===== config.mk =====
export PLATFORM = ihp-sg13g2
export DESIGN_NAME = merge_pass_scheduler
export DESIGN_NICKNAME = d
export VERILOG_FILES = /design/src/rtl/merge_pass_scheduler.sv
export SDC_FILE = /design/constraint.sdc
export NUM_CORES = 2
export LEC_CHECK = 0
export ABC_CLOCK_PERIOD_IN_PS = 5230
export BUFFER_PORTS_ARGS = -buffer_cell sg13g2_buf_2
export CAP_MARGIN = 20
export CORE_UTILIZATION = 50
export DETAILED_ROUTE_END_ITERATION = 10
export PLACE_DENSITY = 0.78
export SYNTH_ARGS = -nofsm -noshare
export SYNTH_HDL_FRONTEND = slang
export SYNTH_SLANG_ARGS = --single-unit

===== constraint.sdc =====
create_clock -name i_clk -period 5.23 [get_ports i_clk]
set_input_delay 1.046 -clock i_clk [delete_from_list [all_inputs] [get_ports i_clk]]
set_output_delay 1.046 -clock i_clk [all_outputs]
set_load 0.1 [all_outputs]

===== src/rtl/merge_pass_scheduler.sv =====
// Multi-pass 4-way merge command sequencer over ping-pong DRAM regions.
// Define MERGE_SCHED_PERF_EN to add busy-cycle and merged-group counters.
`timescale 1ns/1ps
module merge_pass_scheduler #(
  parameter int ADDR_WIDTH   = 64,
  parameter int LEN_WIDTH    = 32,
  parameter int BUNDLE_BYTES = 128
) (
  input  logic                  i_clk,
  input  logic                  i_rst,
  input  logic                  i_start,
  input  logic [ADDR_WIDTH-1:0] i_src_base,
  input  logic [ADDR_WIDTH-1:0] i_dst_base,
  input  logic [LEN_WIDTH-1:0]  i_total_len,
  input  logic [LEN_WIDTH-1:0]  i_init_run_len,
  output logic                  o_rd_cmd_vld,
  input  logic                  i_rd_cmd_rdy,
  output logic [1:0]            o_rd_cmd_leaf,
  output logic [ADDR_WIDTH-1:0] o_rd_cmd_addr,
  output logic [LEN_WIDTH-1:0]  o_rd_cmd_len,
  output logic                  o_wr_cmd_vld,
  input  logic                  i_wr_cmd_rdy,
  output logic [ADDR_WIDTH-1:0] o_wr_cmd_addr,
  output logic [LEN_WIDTH-1:0]  o_wr_cmd_len,
  input  logic                  i_root_last,
  output logic                  o_busy,
  output logic                  o_done,
  output logic [ADDR_WIDTH-1:0] o_result_base,
`ifdef MERGE_SCHED_PERF_EN
  output logic [31:0]           o_cycle_cnt,
  output logic [31:0]           o_group_cnt,
`endif
  output logic [7:0]            o_pass_cnt
);

  localparam int SHIFT = $clog2(BUNDLE_BYTES);

  typedef enum logic [2:0] {
    S_IDLE      = 3'd0,
    S_SETUP     = 3'd1,
    S_RD_ISSUE  = 3'd2,
    S_WR_ISSUE  = 3'd3,
    S_WAIT_LAST = 3'd4,
    S_FIN       = 3'd5
  } state_t;

  state_t                r_state;
  logic [ADDR_WIDTH-1:0] r_src;
  logic [ADDR_WIDTH-1:0] r_dst;
  logic [LEN_WIDTH-1:0]  r_total;
  logic [LEN_WIDTH-1:0]  r_run_len;
  logic [LEN_WIDTH-1:0]  r_offset;
  logic [LEN_WIDTH-1:0]  r_group_start;
  logic [1:0]            r_leaf;

  logic                  w_start_acc;
  logic                  w_last_acc;
  logic                  w_rd_hs;
  logic                  w_wr_hs;
  logic [LEN_WIDTH-1:0]  w_off_nxt;
  logic [LEN_WIDTH-1:0]  w_len_nxt;
  logic [LEN_WIDTH+1:0]  w_run_x4;
  logic [LEN_WIDTH-1:0]  w_run_nxt;

  // Leaf run length: a full run, the tail remainder, or empty once past the end.
  function automatic logic [LEN_WIDTH-1:0] f_rd_len(input logic [LEN_WIDTH-1:0] off,
                                                    input logic [LEN_WIDTH-1:0] run,
                                                    input logic [LEN_WIDTH-1:0] total);
    logic [LEN_WIDTH-1:0] rem;
    logic [LEN_WIDTH-1:0] len;
    rem = total - off;
    if (off >= total) len = {LEN_WIDTH{1'b0}};
    else if (run < rem) len = run;
    else len = rem;
    return len;
  endfunction

  function automatic logic [ADDR_WIDTH-1:0] f_addr(input logic [ADDR_WIDTH-1:0] base,
                                                   input logic [LEN_WIDTH-1:0]  off);
    logic [ADDR_WIDTH-1:0] off_ext;
    off_ext = ADDR_WIDTH'(off);
    return base + (off_ext << SHIFT);
  endfunction

  assign w_start_acc = (r_state == S_IDLE) && i_start;
  assign w_last_acc  = (r_state == S_WAIT_LAST) && i_root_last;
  assign w_rd_hs     = (r_state == S_RD_ISSUE) && o_rd_cmd_vld && i_rd_cmd_rdy;
  assign w_wr_hs     = (r_state == S_WR_ISSUE) && o_wr_cmd_vld && i_wr_cmd_rdy;
  assign w_off_nxt   = r_offset + o_rd_cmd_len;
  assign w_len_nxt   = f_rd_len(w_off_nxt, r_run_len, r_total);
  // Two extra bits keep run_len*4 exact before saturating at the job size.
  assign w_run_x4    = {r_run_len, 2'b00};
  assign w_run_nxt   = (w_run_x4 >= {2'b00, r_total}) ? r_total : w_run_x4[LEN_WIDTH-1:0];

  // Pass / group / leaf sequencing FSM with registered command and status outputs.
  always_ff @(posedge i_clk) begin
    if (i_rst) begin
      r_state       <= S_IDLE;
      r_src         <= {ADDR_WIDTH{1'b0}};
      r_dst         <= {ADDR_WIDTH{1'b0}};
      r_total       <= {LEN_WIDTH{1'b0}};
      r_run_len     <= {LEN_WIDTH{1'b0}};
      r_offset      <= {LEN_WIDTH{1'b0}};
      r_group_start <= {LEN_WIDTH{1'b0}};
      r_leaf        <= 2'd0;
      o_rd_cmd_vld  <= 1'b0;
      o_rd_cmd_leaf <= 2'd0;
      o_rd_cmd_addr <= {ADDR_WIDTH{1'b0}};
      o_rd_cmd_len  <= {LEN_WIDTH{1'b0}};
      o_wr_cmd_vld  <= 1'b0;
      o_wr_cmd_addr <= {ADDR_WIDTH{1'b0}};
      o_wr_cmd_len  <= {LEN_WIDTH{1'b0}};
      o_busy        <= 1'b0;
      o_done        <= 1'b0;
      o_result_base <= {ADDR_WIDTH{1'b0}};
      o_pass_cnt    <= 8'd0;
    end else begin
      case (r_state)
        S_IDLE: begin
          o_done <= 1'b0;
          if (w_start_acc) begin
            r_src      <= i_src_base;
            r_dst      <= i_dst_base;
            r_total    <= i_total_len;
            r_run_len  <= i_init_run_len;
            o_pass_cnt <= 8'd0;
            o_busy     <= 1'b1;
            r_state    <= S_SETUP;
          end
        end
        S_SETUP: begin
          if (r_run_len >= r_total) begin
            o_done        <= 1'b1;
            o_result_base <= r_src;
            o_busy        <= 1'b0;
            r_state       <= S_FIN;
          end else begin
            r_offset      <= {LEN_WIDTH{1'b0}};
            r_group_start <= {LEN_WIDTH{1'b0}};
            r_leaf        <= 2'd0;
            o_rd_cmd_vld  <= 1'b1;
            o_rd_cmd_leaf <= 2'd0;
            o_rd_cmd_addr <= r_src;
            o_rd_cmd_len  <= f_rd_len({LEN_WIDTH{1'b0}}, r_run_len, r_total);
            r_state       <= S_RD_ISSUE;
          end
        end
        S_RD_ISSUE: begin
          if (w_rd_hs) begin
            r_offset <= w_off_nxt;
            if (r_leaf == 2'd3) begin
              o_rd_cmd_vld  <= 1'b0;
              o_wr_cmd_vld  <= 1'b1;
              o_wr_cmd_addr <= f_addr(r_dst, r_group_start);
              o_wr_cmd_len  <= w_off_nxt - r_group_start;
              r_state       <= S_WR_ISSUE;
            end else begin
              r_leaf        <= r_leaf + 2'd1;
              o_rd_cmd_leaf <= r_leaf + 2'd1;
              o_rd_cmd_addr <= f_addr(r_src, w_off_nxt);
              o_rd_cmd_len  <= w_len_nxt;
            end
          end
        end
        S_WR_ISSUE: begin
          if (w_wr_hs) begin
            o_wr_cmd_vld <= 1'b0;
            r_state      <= S_WAIT_LAST;
          end
        end
        S_WAIT_LAST: begin
          if (w_last_acc) begin
            if (r_offset < r_total) begin
              r_group_start <= r_offset;
              r_leaf        <= 2'd0;
              o_rd_cmd_vld  <= 1'b1;
              o_rd_cmd_leaf <= 2'd0;
              o_rd_cmd_addr <= f_addr(r_src, r_offset);
              o_rd_cmd_len  <= f_rd_len(r_offset, r_run_len, r_total);
              r_state       <= S_RD_ISSUE;
            end else begin
              r_src      <= r_dst;
              r_dst      <= r_src;
              o_pass_cnt <= o_pass_cnt + 8'd1;
              r_run_len  <= w_run_nxt;
              r_state    <= S_SETUP;
            end
          end
        end
        S_FIN: begin
          o_done  <= 1'b0;
          r_state <= S_IDLE;
        end
        default: begin
          r_state <= S_IDLE;
        end
      endcase
    end
  end

`ifdef MERGE_SCHED_PERF_EN
  // Busy-cycle (saturating) and merged-group counters, cleared per accepted job.
  always_ff @(posedge i_clk) begin
    if (i_rst || w_start_acc) begin
      o_cycle_cnt <= 32'd0;
      o_group_cnt <= 32'd0;
    end else begin
      if (o_busy && (o_cycle_cnt != 32'hFFFF_FFFF)) o_cycle_cnt <= o_cycle_cnt + 32'd1;
      if (w_last_acc) o_group_cnt <= o_group_cnt + 32'd1;
    end
  end
`endif

endmodule


== After elaboration in Yosys (flattened, before gate mapping) ==
Cells that the tools add are included.
Cells by class
  eq/ne operators: 16
  order comparisons: 9
  reduce and logical (&&, ||, !) cells: 27
  add/sub/neg operators: 9
  muxes and demuxes: 70
Operators with widths (count)
  2-to-1 mux 64 bit: 11
  2-to-1 mux 32 bit: 19
  one-hot mux 64 bit (2 select lines): 2
  adder 64 x 39 -> 64 bit: 3
  one-hot mux 32 bit (2 select lines): 3
  one-hot mux 64 bit (3 select lines): 1
  < comparator 32 bit: 4
  >= comparator 32 bit: 3
  one-hot mux 32 bit (3 select lines): 1
  subtractor 32 bit: 3
  >= comparator 34 x 32 -> 1 bit: 1
  adder 32 bit: 1
  >= comparator 1 x 32 -> 1 bit, first input constant: 1
  2-to-1 mux 8 bit: 3
  2-to-1 mux 3 bit: 6
  inequality test 2 bit, second input constant: 8
  one-hot mux 8 bit (2 select lines): 1
  one-hot mux 3 bit (5 select lines): 1
  2-to-1 mux 2 bit: 6
  AND reduction 4 bit: 3
  AND reduction 6 bit: 2
  nonzero test 2 bit: 6
  2-to-1 mux 1 bit: 11
  AND reduction 3 bit: 3
  other kinds (16): 28
Storage, ports and cells
  input port bits: 198
  output and inout port bits: 270
  register bits: 529

== Depth between registers and ports, before layout ==
  word-level depth: 8
  gate-level depth with buffers: 44
  gate-level depth less buffers: 27

== Worst setup path before layout ==
No wires, ideal clock.
  path type: register to register
  from: reg o_rd_cmd_len[3]
  to: reg o_rd_cmd_len[24]
  arrival: 4.918 ns
  stages on the path, launching flop included: 40
  buffers on the path: 12
  setup time: 0.120 ns
  setup slack: 0.192 ns
  path through: dfrbpq_1 buf_16 xor2_1 and3_1 buf_8 a22oi_1 buf_8 xnor2_1 and2_1 or4_1 buf_2 a221oi_1 or4_1 buf_4 a22oi_1 buf_8 o21ai_1 buf_4 [4 not listed] a22oi_1 o21ai_1 nor4_1 nor4_1 a22oi_1 buf_1 nand3_1 nand4_1 a221oi_1 buf_2 nor4_1 or3_1 a221oi_1 buf_8 buf_16 mux2_1 o21ai_1 nor2b_2
On the way
  longest elaborated chain between the ends: 8
Ends and longest elaborated chain
  start: declaration: line 20  | output logic [LEN_WIDTH-1:0] o_rd_cmd_len,
  start signal: assignment: line 109  | o_rd_cmd_len <= {LEN_WIDTH{1'b0}};
  start signal: assignment: line 144  | o_rd_cmd_len <= f_rd_len({LEN_WIDTH{1'b0}}, r_run_len, r_total);
  start signal: assignment: line 161  | o_rd_cmd_len <= w_len_nxt;
  adder 32 bit *: line 89  | assign w_off_nxt = r_offset + o_rd_cmd_len;
  subtractor 32 bit: line 71  | rem = total - off;
  < comparator 32 bit: line 73  | else if (run < rem) len = run;
  2-to-1 mux 32 bit: line 73
  2-to-1 mux 32 bit *: line 72  | if (off >= total) len = {LEN_WIDTH{1'b0}};
  2-to-1 mux 32 bit *: line 151  | if (r_leaf == 2'd3) begin
  2-to-1 mux 32 bit *: line 149  | if (w_rd_hs) begin
  one-hot mux 32 bit (3 select lines) *: line 118  | case (r_state)
Mark *: on every way between the ends. The rest lies on a longest branch, timed or not. The select of a mux whose other input is x is not followed.
A chain may end at the register's enable or synchronous reset.

== Final worst setup path ==
  from: reg r_offset[1]
  to: reg o_rd_cmd_len[1]
On the way
  longest elaborated chain between the ends: 8
Ends and longest elaborated chain
  start: declaration: line 52  | logic [LEN_WIDTH-1:0] r_offset;
  start signal: assignment: line 103  | r_offset <= {LEN_WIDTH{1'b0}};
  start signal: assignment: line 138  | r_offset <= {LEN_WIDTH{1'b0}};
  start signal: assignment: line 150  | r_offset <= w_off_nxt;
  adder 32 bit: line 89
  subtractor 32 bit: line 71
  < comparator 32 bit: line 73
  2-to-1 mux 32 bit: line 73
  2-to-1 mux 32 bit: line 72
  2-to-1 mux 32 bit: line 151
  2-to-1 mux 32 bit: line 149
  one-hot mux 32 bit (3 select lines): line 118
Several ways; a longest one is shown, not always the timed one. The select of a mux whose other input is x is not followed.

==> metrics <==
most frequent cell after synthesis=nand2_1; Metal2 wire length=approximately 93000 µm; RSZ-0062 raised after global routing=yes; Tightest Pin Transition=727 ps; Vias=approximately 44k; largest net degree at the start of global routing=17; clock buffer depth=3; register area share after synthesis=34.2%; Metal3 WL post-DR=between 90000 and 100000 µm; Max-Cap Viols=0; Peak Freq=194 MHz; critical-path maximum fanout=8; Final min period=5150 ps; # port buffers=about 470; top cells by count, synth=nand2_1 (757), nor2_1 (739), buf_1 (617), dfrbpq_1 (529), a21oi_1 (479); clock latency at the later pin of the worst-skew pair=340 ps; setup violators final=0; number of global-route vias before repair=just over 40k; period utilisation layout=98.5%; H-tree depth=4; CTS Hold Bufs=0; fill count=8229; GRT overflow=0; Metal4 wire len=15900 µm; Syn Area/Cell=13.0 µm²; CTS Root Cell=buf_16; Antenna Nets Post-Route=0; Worst VDD drop=7.83 mV; Starting Density=around half; first-pass GRT wire length=299000 µm; area leader, netlist=dfrbpq_1; share of cells above drive strength 1=10.6%; R2R depth=39; Final #Nets=between 7k and 8k; ant diodes=0; Unique masters post-synth=40; Die W=424 µm; post-synth top area share=34.2%; IO Pins=about 470; max-fanout violation count=1; max-slew violation count=0; P_leak=around 4300 nW; Routed WL per cell=29.9 µm; worst hold path startpoint=o_result_base[16]; setup slack, reg-to-reg=approximately 80 ps; max_slew headroom=between 70% and 80%; setup TNS=0 ps; TritonCTS clock tree=done; overall power=between 20 and 25 mW; required time of the critical path=between 5000 and 6000 ps; Well-Tap Cells=0; crit path launch type=register; failing checks=max-fanout violations; critical path type=reg -> reg; CTS Buf Count=84; clock sinks=around 530; post-placement cell count=~6.7k; Remaining DRCs=0; Reg-to-Reg End=o_rd_cmd_len[1]; Worst path most repeated cell=a221oi_1; Post-DP HPWL=168000 µm; Initial DRC Count=3231; Final Hold Vio Count=0; Worst Hold Depth=2; GP Congestion=0.566; antenna violations before repair=0; Worst path slowest cell=or4_1; Cell Count, Final, Fillers Out=6892; status=finished with violations; via/cell ratio=6.38; synth top area cells=dfrbpq_1 (34%), nand2_1 (7.3%), nor2_1 (7.1%), buf_1 (5.9%), a21oi_1 (5.7%); Clock transition at path regs=30 ps; Core Rows=102; Synthesis Warnings=1; drt total wl=206000 µm; Synth Cell Area=75700 µm²; r2r startpoint=r_offset[1]; HP Class=reg -> reg; synthesis-stage register bit count=529; power density cells=roughly 270 nW/µm²; max incr delay on CP=260 ps; Post-Syn Instances=5818; critical path endpoint category=register; Syn-to-layout area delta=16.2%; crit path DAT=between 5000 and 6000 ps; die area=180000 µm²; Die Span Y=between 400 and 500 µm; WHS Endpoint=o_result_base[16]; clk_skew=~12 ps; area of the core=~150000 µm²; GRT Util Overall=14.1%; main flop type after synthesis=dfrbpq_1; Pre-antenna DRT Iters=5
[registers in the layout, indices dropped and copies added, names as in the netlist, 2 cells and up]
| name | flops |
|---|---|
| o_pass_cnt | 8 |
| o_rd_cmd_addr | 64 |
| o_rd_cmd_len | 32 |
| o_result_base | 64 |
| o_wr_cmd_addr | 64 |
| o_wr_cmd_len | 32 |
| r_dst | 64 |
| r_group_start | 32 |
| r_leaf | 2 |
| r_offset | 32 |
| r_run_len | 32 |
| r_src | 64 |
| r_state | 3 |
| r_total | 32 |
[repair_timing]
item,in CTS,in global routing
setup buffers,5,117
cloned,0,0
gates resized for setup,3,64
pin swaps,3,82
endpoints found under the setup margin,5,278
[final cells by class]
type	count	area, µm²	area share [%]
Inverter	174	951	1.08
Multi-Input combinational cell	4339	42600	48.4
Tie cell	529	3840	4.36
Timing Repair Buffer	1222	10200	11.6
Sequential cell	529	25900	29.5
Clock inverter	1	7.26	0.00825
Clock buffer	98	4450	5.05
[critical path: cells and delay by family (launching register included)]
| kind | cells | cell delay (ps) |
|---|---|---|
| DFF | 1 | 200 |
| buffers and inverters | 12 | 1330 |
| and+or+nand+nor | 12 | 1530 |
| AOI/OAI and AO/OA | 15 | 1940 |
[worst max path at each step]
stage / slack [ps] / to / start / cells past startpoint
after floorplan: 190 / o_rd_cmd_len[24] / o_rd_cmd_len[3] / 39
after global placement: 100 / o_rd_cmd_len[19] / r_offset[1] / 31
after detailed placement: -60 / o_wr_cmd_addr[63] / r_dst[7] / 27
after CTS: 4 / o_rd_cmd_len[19] / r_offset[1] / 33
after global routing: -140 / o_rd_cmd_len[19] / r_offset[1] / 35
final: 80 / o_rd_cmd_len[1] / r_offset[1] / 39
[routing by layer]
layer   vias up  track usage [%]  part of all wire (%)
Metal1    21498                -                     -
Metal4       86             1.21                   7.7
Metal2    20106             31.7                    45
Metal3     2284             24.1                    47
Metal5        -           0.0114                  0.37
[cells in the final DEF (no fill, tap or decap), drive strengths merged]
master  instances
nor2          744
xor2          134
a21oi         486
mux2          153
tiehi         529
nand2b         67
and2           96
nand3b         18
or4            21
or3            20
and4           20
o21ai         386
nor4           83
nand2         758
a21o           70
or2            79
nor3          292
mux4            1
buf          1320
inv           175
nand3         232
and3           31
nand4          72
nor2b          57
xnor2         291
a221oi        124
a22oi         104
dfrbpq        529
[power breakdown]
part	total, mW	internal, mW	switching, mW
Clock	4.08	2.72	1.36
Sequential	7.39	6.67	0.721
Combinational	11.9	4.21	7.66
[per-stage QoR]
step           hold slack (ps)  cell area, µm²  worst slack, ps  utilization [%]
6_report                   295           88000             78.4             58.7
5_1_grt                    311           88000             -137             58.7
4_1_cts                    294           86800             4.06             57.9
3_5_place_dp               288           82200            -60.0             54.9
3_3_place_gp               283           82200              102             54.9
2_1_floorplan              284           79600              192                -
[logic make-up after synthesis]
| kind of cell | count (synthesis) | share of synthesized area (%) |
|---|---|---|
| AND/OR/NAND/NOR | 2590 | 28.5 |
| buffers and inverters | 949 | 9.81 |
| other | 1 | 0.00959 |
| multiplexers | 154 | 3.72 |
| AO/OA/AOI/OAI | 1170 | 15.5 |
| XOR/XNOR | 425 | 8.15 |
| flip-flops | 529 | 34.2 |
(Power assumes the default switching activity.)
